## src/rtl/lct_l1a_match.sv

```systemverilog
// L1A-to-LCT matcher with event counter and ALCT/TMB data-available supervisors.
// Keeps a per-channel LCT history and flags missing, late or unexpected DAV pulses.
module lct_l1a_match #(
  parameter int LCT_L1A_DLY = 100,
  parameter int WIN         = 3,
  parameter int HIST_DEPTH  = 128,
  parameter int DAV_TIMEOUT = 64
) (
  input  logic        clk,
  input  logic        rst,
  input  logic        l1a,
  input  logic [7:0]  lct,
  input  logic        alct_dav,
  input  logic        tmb_dav,
  output logic        l1a_out,
  output logic [7:0]  l1a_match,
  output logic [23:0] l1a_cnt,
  output logic        alct_timeout,
  output logic        tmb_timeout,
  output logic        alct_unexp,
  output logic        tmb_unexp,
  output logic        alct_overlap,
  output logic        tmb_overlap
);

  localparam int H  = WIN / 2;
  localparam int LO = LCT_L1A_DLY - H - 1;
  localparam int HI = LCT_L1A_DLY + H - 1;
  localparam logic [7:0] TMR_LAST = 8'(DAV_TIMEOUT - 1);

  function automatic logic [HIST_DEPTH-1:0] win_mask();
    logic [HIST_DEPTH-1:0] m;
    m = '0;
    for (int k = LO; k <= HI; k++) m[k] = 1'b1;
    return m;
  endfunction

  localparam logic [HIST_DEPTH-1:0] WIN_MASK = win_mask();

  typedef enum logic {IDLE = 1'b0, WAIT = 1'b1} sup_state_t;

  logic [HIST_DEPTH-1:0] hist_p0 [8];
  logic [7:0]            hit_p0;

  // Stage 0: history shift; bit k holds the LCT seen k+1 cycles ago
  always_ff @(posedge clk) begin
    for (int i = 0; i < 8; i++) begin
      if (rst) hist_p0[i] <= '0;
      else     hist_p0[i] <= {hist_p0[i][HIST_DEPTH-2:0], lct[i]};
    end
  end

  always_comb begin
    hit_p0 = '0;
    for (int i = 0; i < 8; i++) hit_p0[i] = |(hist_p0[i] & WIN_MASK);
  end

  // Stage 1: registered L1A strobe, match vector and counter
  always_ff @(posedge clk) begin
    if (rst) begin
      l1a_out   <= 1'b0;
      l1a_match <= '0;
      l1a_cnt   <= '0;
    end else begin
      l1a_out   <= l1a;
      l1a_match <= l1a ? hit_p0 : 8'h00;
      l1a_cnt   <= l1a_cnt + 24'(l1a);
    end
  end

  logic [1:0] dav;
  logic [1:0] unexp_d, overlap_d, timeout_d;

  assign dav = {tmb_dav, alct_dav};

  for (genvar s = 0; s < 2; s++) begin : g_sup
    sup_state_t state, state_nx;
    logic [7:0] timer, timer_nx;
    logic       unexp, overlap, timeout;

    always_ff @(posedge clk) begin
      if (rst) begin
        state <= IDLE;
        timer <= '0;
      end else begin
        state <= state_nx;
        timer <= timer_nx;
      end
    end

    // A new L1A always wins: it restarts the wait whether or not a DAV closes the old one
    always_comb begin
      state_nx = state;
      timer_nx = timer;
      if (state == IDLE) begin
        if (l1a) begin
          state_nx = WAIT;
          timer_nx = '0;
        end
      end else begin
        if (l1a) begin
          timer_nx = '0;
        end else if (dav[s] || timer == TMR_LAST) begin
          state_nx = IDLE;
          timer_nx = '0;
        end else begin
          timer_nx = timer + 8'd1;
        end
      end
    end

    always_comb begin
      unexp   = (state == IDLE) && dav[s];
      overlap = (state == WAIT) && l1a && !dav[s];
      timeout = (state == WAIT) && !l1a && !dav[s] && (timer == TMR_LAST);
    end

    assign unexp_d[s]   = unexp;
    assign overlap_d[s] = overlap;
    assign timeout_d[s] = timeout;
  end

  // Stage 1: registered supervisor flag pulses
  always_ff @(posedge clk) begin
    if (rst) begin
      alct_timeout <= 1'b0;
      tmb_timeout  <= 1'b0;
      alct_unexp   <= 1'b0;
      tmb_unexp    <= 1'b0;
      alct_overlap <= 1'b0;
      tmb_overlap  <= 1'b0;
    end else begin
      alct_timeout <= timeout_d[0];
      tmb_timeout  <= timeout_d[1];
      alct_unexp   <= unexp_d[0];
      tmb_unexp    <= unexp_d[1];
      alct_overlap <= overlap_d[0];
      tmb_overlap  <= overlap_d[1];
    end
  end

endmodule

```

## config.mk

```make
export PLATFORM = ihp-sg13g2
export DESIGN_NAME = lct_l1a_match
export DESIGN_NICKNAME = d
export VERILOG_FILES = /design/src/rtl/lct_l1a_match.sv
export SDC_FILE = /design/constraint.sdc
export NUM_CORES = 1
export LEC_CHECK = 0
export BUFFER_PORTS_ARGS = -buffer_cell sg13g2_buf_2
export CAP_MARGIN = 25
export CORE_AREA = 18 18 329 332
export CTS_BUF_LIST = sg13g2_buf_4
export CTS_CLUSTER_DIAMETER = 200
export CTS_CLUSTER_SIZE = 4
export DETAILED_ROUTE_END_ITERATION = 7
export DIE_AREA = 0 0 347 350
export PLACE_DENSITY_LB_ADDON = 0.05
export SYNTH_ARGS = -nofsm -noshare
export SYNTH_HDL_FRONTEND = slang
export SYNTH_SLANG_ARGS = --single-unit
```

## constraint.sdc

```tcl
create_clock -name clk -period 1.8 [get_ports clk]
set_clock_uncertainty 0.2 [all_clocks]
set_input_delay 0.18 -clock clk [delete_from_list [all_inputs] [get_ports clk]]
set_output_delay 0.18 -clock clk [all_outputs]
set_load 0.1 [all_outputs]
```

==> results.md, run 1 <==
- Status: finished with violations
- Failing checks: max-fanout violations, negative setup slack
- Largest net degree at the start of global routing: 17
- Setup total negative slack: -0.0151 ns
- Core Region: 0.0963 sq mm
- NetSw: 4850 uW
- Switching Fraction: 0.133
- Top post-synthesis cells by area: dfrbpq_1 80%, nor2b_1 14%, buf_1 1.2%
- Max-slew violations: 0
- Metal4 WL post-DR: 235 um
- Cts hold-fix bufs: 27
- Worst Hold Slack: 0.0480 ns
- Initial antenna violation count: 1
- Synth-to-layout area growth: 21.8%
- Seq/Total Area, Yosys: 0.804
- Die W: 347 um
- DR vias: 14400
- Clk Latency, worst-skew pair: 0.61 ns
- Multi-input gate area: 0.00929 sq mm
- Number of max-cap violations: 0
- Die H: 350 um
- Final Hold Fails: 0
- R2R Path End: l1a_cnt[21]$_SDFF_PP0_
- Vias in the first global route: 16200
- Library cells used by synthesis: 30
- Cell internal pwr: 31700 uW
- Measured slew at the worst slew-check pin: 0.339 ns
- Clock Tree Buf Depth: 4
- Die ar.: 0.121 sq mm
- Max-slew headroom: 0.865
- Final routed DRC violation total: 0
- N_taps: 0
- Share of total power in the clock network: 0.272
- Final cell count without fillers: 3257
- Wl on Metal2: 31.7 mm
- Share of the synthesized area in the top cell type: 0.804
- WHS Endpoint: hist_p0[1][294]$_SDFF_PP0_
- Number of synthesized register bits: 865
- Clock transition at path regs: 0.04 ns
- Syn Area/Cell: 26.5 sq um
- Final net count: 3263
- First-pass iteration count of the detailed router: 4
- Synth Flop Type: dfrbpq_1
- Final WS setup: -0.0151 ns
- GRT Total Usage: 0.0616
- DR iter-0 viols: 321
- Post-Syn Area: 0.0527 sq mm
- Pins over their fanout limit: 1
- Seq. cell area: 0.0424 sq mm
- Sequential fraction of design power: 0.713
- Worst setup SP type: input port
- YS warnings: 1
- I/O Buffers: 51
- GP Congestion: 0.454
- First-pass GRT wire length: 94.6 mm
- Worst Reg-to-Reg Cells: 5
- Setup bufs post-CTS: 0
- Peak supply drop: 6.23 mV
- Count leader, synth: dfrbpq_1
- Post-route cell area: 0.0641 sq mm
- Initial Utilization: 0.547
- Leak Pwr: 2.33 uW
- Num CTS Buffers: 266
- Antenna diode count: 0
- Tmin final: 1.82 ns
- Gr ovfl total: 0
- Dpl cell area: 0.0597 sq mm
- Required time worst endpoint: 2.09 ns
- Power per cell area: 569 mW/mm^2
- Hold path depth: 1
- R2r setup slk: 0.26 ns
- Crit end category: register
- WS Path Type: in -> reg
- # fillers: 4348
- Mapped Cells: 1987
- TritonCTS clock tree: built
- Post-synth top cells: 865 x dfrbpq_1, 810 x nor2b_1, 89 x buf_1, 44 x nor2_1, 19 x nand2_1
- Io pins: 52
- Total wire length: 54.7 mm
- CP max FO: 4
- Setup-failing EPs final: 1
- Root Buffer: buf_4
- Area leader, netlist: dfrbpq_1
- Num Clock Sinks: 865
- Wire length on Metal3: 22.8 mm
- CP arrival: 2.11 ns
- Cts repair resizes: 0
- Avg Vias per Cell: 4.43
- Hold Path Class: reg -> reg
- Unrepaired setup endpoints after global routing: no
- Post-route ant nets: 0
- FMAX: 551 MHz
- Dpl hpwl: 36.2 mm
- DR WL/cell: 16.8 um
- Row cnt: 82
- R2r startpoint: l1a_cnt[14]$_SDFF_PP0_
- Comb pwr share: 0.016
- H-tree Lvls: 5
- Worst min-delay path startpoint: hist_p0[1][293]$_SDFF_PP0_
- Final period util: 1.01
- Share of cells above drive strength 1: 0.107
- Placed cells: 2953
cell families (layout without fill, tap and decap cells):
family                 count (synthesis)  after routing  share of synthesized area
flip-flops                           865            865                      0.804
buffers and inverters                119            525                     0.0191
XOR/XNOR                              22             22                    0.00606
other                                  1            865                   0.000138
AO/OA/AOI/OAI                         30             30                    0.00558
multiplexers                           4              4                    0.00138
AND/OR/NAND/NOR                      946            946                      0.163
worst max-delay path, cell delays in order:
cell	delay, ns
dlygate4sd3_1	0.36
dlygate4sd3_1	0.39
buf_2	0.09
dlygate4sd3_1	0.40
nand2b_1	0.15
inv_1	0.05
a21oi_1	0.06
nor2_1	0.05
dlygate4sd3_1	0.37
placed cells by master (no fill, tap or decap), drive strengths merged, types with 4 or more instances in the layout:
| cell type | count |
|---|---|
| a21oi | 16 |
| tiehi | 865 |
| dlygate4sd3 | 29 |
| nor3 | 19 |
| nand2 | 19 |
| buf | 484 |
| or4 | 6 |
| o21ai | 14 |
| xnor2 | 7 |
| nor2 | 44 |
| nand3 | 8 |
| xor2 | 15 |
| mux2 | 4 |
| nor2b | 810 |
| nand4 | 12 |
| or3 | 10 |
| and2 | 6 |
| dfrbpq | 865 |
| inv | 12 |
power by group through the flow:
| stage | Sequential [uW] | Clock, uW | Combinational (uW) |
|---|---|---|---|
| after floorplan | 26300 | 0 | 371 |
| after global placement | 26300 | 0 | 499 |
| after detailed placement | 26300 | 0 | 504 |
| after CTS | 26000 | 10200 | 541 |
| after global routing | 26000 | 11000 | 659 |
| final | 26000 | 9930 | 567 |
state kept, by name, indices dropped and copies added (netlist names):
name,flops
tmb_timeout,1
l1a_out,1
l1a_match,8
g_sup.state,2
tmb_overlap,1
alct_unexp,1
alct_timeout,1
hist_p0,808
g_sup.timer,16
tmb_unexp,1
l1a_cnt,24
alct_overlap,1
stage by stage:
stage	utilization	setup slack [ns]	total power (uW)
2_1_floorplan	-	0.128	26700
3_3_place_gp	0.620	0.330	26800
3_5_place_dp	0.620	0.290	26800
4_1_cts	0.666	0.0806	36800
5_1_grt	0.666	0.0582	37700
6_report	0.666	-0.0151	36500
how the worst max path moves through the flow:
stage,slack [ns],startpoint,end,depth (start not counted)
after floorplan,0.13,l1a_cnt[14]$_SDFF_PP0_,l1a_cnt[23]$_SDFF_PP0_,5
final,-0.02,tmb_dav,g_sup[1].state$_SDFF_PP0_,9
after detailed placement,0.29,l1a_cnt[15]$_SDFF_PP0_,l1a_cnt[21]$_SDFF_PP0_,5
after global placement,0.33,l1a_cnt[15]$_SDFF_PP0_,l1a_cnt[21]$_SDFF_PP0_,5
after global routing,0.06,tmb_dav,g_sup[1].state$_SDFF_PP0_,9
after CTS,0.08,tmb_dav,g_sup[1].state$_SDFF_PP0_,9
layout make-up:
class,instances,share of cell area
Clock inverter,2,0.000198
Clock buffer,273,0.0618
Sequential cell,865,0.661
Multi-Input combinational cell,1002,0.145
Timing Repair Buffer,240,0.0339
Inverter,10,0.000849
Tie cell,865,0.0979
per-layer routing:
layer,up-vias,global-route usage,share of wire
Metal5,-,0,0.00016
Metal4,2,0,0.0043
Metal3,21,0.0970,0.42
Metal2,5806,0.155,0.58
Metal1,8584,-,-
No activity file was read; power rests on OpenSTA's default activity.
==> run 2: changes to the inputs <==
--- a/config.mk
+++ b/config.mk
@@ -14,6 +14,7 @@
 export DETAILED_ROUTE_END_ITERATION = 7
 export DIE_AREA = 0 0 347 350
 export PLACE_DENSITY_LB_ADDON = 0.05
+export RECOVER_POWER = 100
 export SYNTH_ARGS = -nofsm -noshare
 export SYNTH_HDL_FRONTEND = slang
 export SYNTH_SLANG_ARGS = --single-unit
==> results.md, run 2 (synthesized netlist as in run 1, its figures left out) <==
- Status: finished with violations
- Failing checks: max-fanout violations, negative setup slack
- GRT Total Usage: 0.0616 (unchanged)
- CP max FO: 4 (unchanged)
- Unrepaired setup endpoints after global routing: no
- Cell internal pwr: 31700 uW (about the same)
- Comb pwr share: 0.015 (about the same)
- DR iter-0 viols: 303 (-5.6%)
- Row cnt: 82 (unchanged)
- CP Cell Sequence: dlygate4sd3_1 -> dlygate4sd3_1 -> buf_1 -> dlygate4sd3_1 -> nand2b_1 -> inv_1 -> a21oi_1 -> nor2_1 -> dlygate4sd3_1
- Worst Hold Slack: 0.0483 ns (+0.000285 ns)
- Synth-to-layout area growth: 21.6%
- First-pass GRT wire length: 94.6 mm (unchanged)
- Switching Fraction: 0.133 (about the same)
- Vias in the first global route: 16200 (unchanged)
- Largest registers: hist_p0 (808), l1a_cnt (24), g_sup.timer (16)
- Commonest non-fill, non-tap cells in the layout: 865 x dfrbpq_1, 865 x tiehi, 810 x nor2b_1
- Required time worst endpoint: 2.09 ns (about the same)
- CP endpoint: g_sup[1].state$_SDFF_PP0_
- Final WS setup: -0.0118 ns (+0.00331 ns)
- Post-route ant nets: 0 (unchanged)
- Total wire length: 54.7 mm (about the same)
- Cts repair resizes: 0 (unchanged)
- Num CTS Buffers: 266 (unchanged)
- Gr ovfl total: 0 (unchanged)
- Post-route cell area: 0.0640 sq mm (-0.16%)
- Clk Latency, worst-skew pair: 0.60 ns (about the same)
- Critical Path Most Common Cell: dlygate4sd3_1
- DR WL/cell: 16.8 um (about the same)
- Final net count: 3263 (unchanged)
- Dpl hpwl: 36.2 mm (unchanged)
- R2r startpoint: l1a_cnt[0]$_SDFF_PP0_
- CP bufs+invs: 6 (unchanged)
- Max-slew headroom: 0.824 (-0.0409)
- CP top delay family: buffers and inverters
- Peak supply drop: 6.23 mV (about the same)
- Measured slew at the worst slew-check pin: 0.441 ns (+0.103 ns)
- Die W: 347 um (unchanged)
- Dpl cell area: 0.0597 sq mm (unchanged)
- Power per cell area: 570 mW/mm^2 (+0.13%)
- Initial antenna violation count: 1 (unchanged)
- GP Congestion: 0.454 (unchanged)
- Setup-failing EPs final: 1 (unchanged)
- Root Buffer: buf_4
- Worst setup SP type: input port
- Pins over their fanout limit: 1 (unchanged)
- Worst Reg-to-Reg Cells: 4 (-1)
- Antenna diode count: 0 (unchanged)
- Critical path depth: 9 (unchanged)
- First-pass iteration count of the detailed router: 4 (unchanged)
- NetSw: 4850 uW (-0.11%)
- Clock transition at path regs: 0.04 ns (about the same)
- Largest Register: hist_p0
- Max-slew violations: 0 (unchanged)
- R2r setup slk: 0.30 ns (+0.04 ns)
- Share of cells above drive strength 1: 0.0943 (-0.0123)
- Setup bufs post-CTS: 0 (unchanged)
- Share of total power in the clock network: 0.272 (about the same)
- Number of flip-flops in the largest register: 808 (unchanged)
- Core Region: 0.0963 sq mm (unchanged)
- Number of max-cap violations: 0 (unchanged)
- Worst stage delay on the critical path: 0.40 ns (about the same)
- DR vias: 14400 (+0.076%)
- Final routed DRC violation total: 0 (unchanged)
- I/O Buffers: 51 (unchanged)
- CP arrival: 2.10 ns (about the same)
- Tmin final: 1.81 ns (-0.00331 ns)
- WS Path Type: in -> reg
- R2R Path End: l1a_cnt[18]$_SDFF_PP0_
- Final period util: 1.01 (-0.00184)
- Crit path from: tmb_dav
- FMAX: 552 MHz (+0.18%)
- Clock Tree Buf Depth: 4 (unchanged)
- Slowest CP cell: dlygate4sd3_1
- H-tree Lvls: 5 (unchanged)
- Final cell count without fillers: 3257 (unchanged)
- Hold Path Class: reg -> reg
- Num Clock Sinks: 865 (unchanged)
- TritonCTS clock tree: built
- Die ar.: 0.121 sq mm (unchanged)
- Crit end category: register
- Largest net degree at the start of global routing: 17 (unchanged)
- Final Hold Fails: 0 (unchanged)
- Die H: 350 um (unchanged)
- Sequential fraction of design power: 0.713 (about the same)
- Leak Pwr: 2.33 uW (about the same)
- Setup total negative slack: -0.0118 ns (+0.00331 ns)
- Initial Utilization: 0.547 (unchanged)
- Avg Vias per Cell: 4.43 (about the same)
- N_taps: 0 (unchanged)
- Io pins: 52 (unchanged)
- Placed cells: 2953 (unchanged)
## run 2: cell types whose count changed in the layout (fill, tap and decap cells not counted)
cell / previous run / this run
buf_4: 275 / 273
buf_1: 146 / 181
nor3_2: 2 / 0
a21oi_2: 4 / 1
buf_2: 60 / 27
nor3_1: 17 / 19
a21oi_1: 12 / 15
## run 2: layer usage
metal,wire (um),global-route usage,vias to the layer above
Metal1,-,-,8586
Metal2,31600,0.155,5801
Metal3,22800,0.0970,35
Metal4,349,0,2
Metal5,9,0,-
## run 2: per-stage QoR
| stage | worst slack [ns] | utilization | total power [uW] |
|---|---|---|---|
| after floorplan | 0.128 | - | 26700 |
| after global routing | 0.0526 | 0.665 | 37700 |
| final | -0.0118 | 0.665 | 36500 |
| after global placement | 0.330 | 0.620 | 26800 |
| after CTS | 0.0806 | 0.666 | 36800 |
| after detailed placement | 0.290 | 0.620 | 26800 |
## run 2: worst min-delay path by stage
stage / slack [ns] / to / from / cells after the start
floorplan: 0.05 / hist_p0[0][10]$_SDFF_PP0_ / hist_p0[0][9]$_SDFF_PP0_ / 1
global placement: 0.05 / hist_p0[1][468]$_SDFF_PP0_ / hist_p0[1][467]$_SDFF_PP0_ / 1
detailed placement: 0.05 / hist_p0[1][46]$_SDFF_PP0_ / hist_p0[1][45]$_SDFF_PP0_ / 1
CTS: 0.002 / g_sup[0].timer[1]$_SDFFE_PP0P_ / alct_dav / 5
global route: 0.02 / g_sup[1].timer[7]$_SDFFE_PP0P_ / l1a / 6
finish: 0.05 / hist_p0[1][294]$_SDFF_PP0_ / hist_p0[1][293]$_SDFF_PP0_ / 1
## run 2: layout make-up
class | instances | area (sq um)
Tie cell | 865 | 6280
Multi-Input combinational cell | 1002 | 9260
Clock buffer | 273 | 3960
Clock inverter | 2 | 12.7
Inverter | 10 | 54.4
Timing Repair Buffer | 240 | 2100
Fill cell | 4378 | 32200
Sequential cell | 865 | 42400
## run 2: power groups by stage
| stage | sequential [uW] | clock [uW] | combinational (uW) |
|---|---|---|---|
| final | 26000 | 9920 | 560 |
| after global routing | 26000 | 11000 | 653 |
| after CTS | 26000 | 10200 | 541 |
| after detailed placement | 26300 | 0 | 504 |
| after global placement | 26300 | 0 | 499 |
| after floorplan | 26300 | 0 | 371 |
## run 2: timing repair
action | in CTS | in global routing
hold buffers | 27 | 2
hold endpoints to repair | 318 | 6
endpoints found under the setup margin | 0 | 0
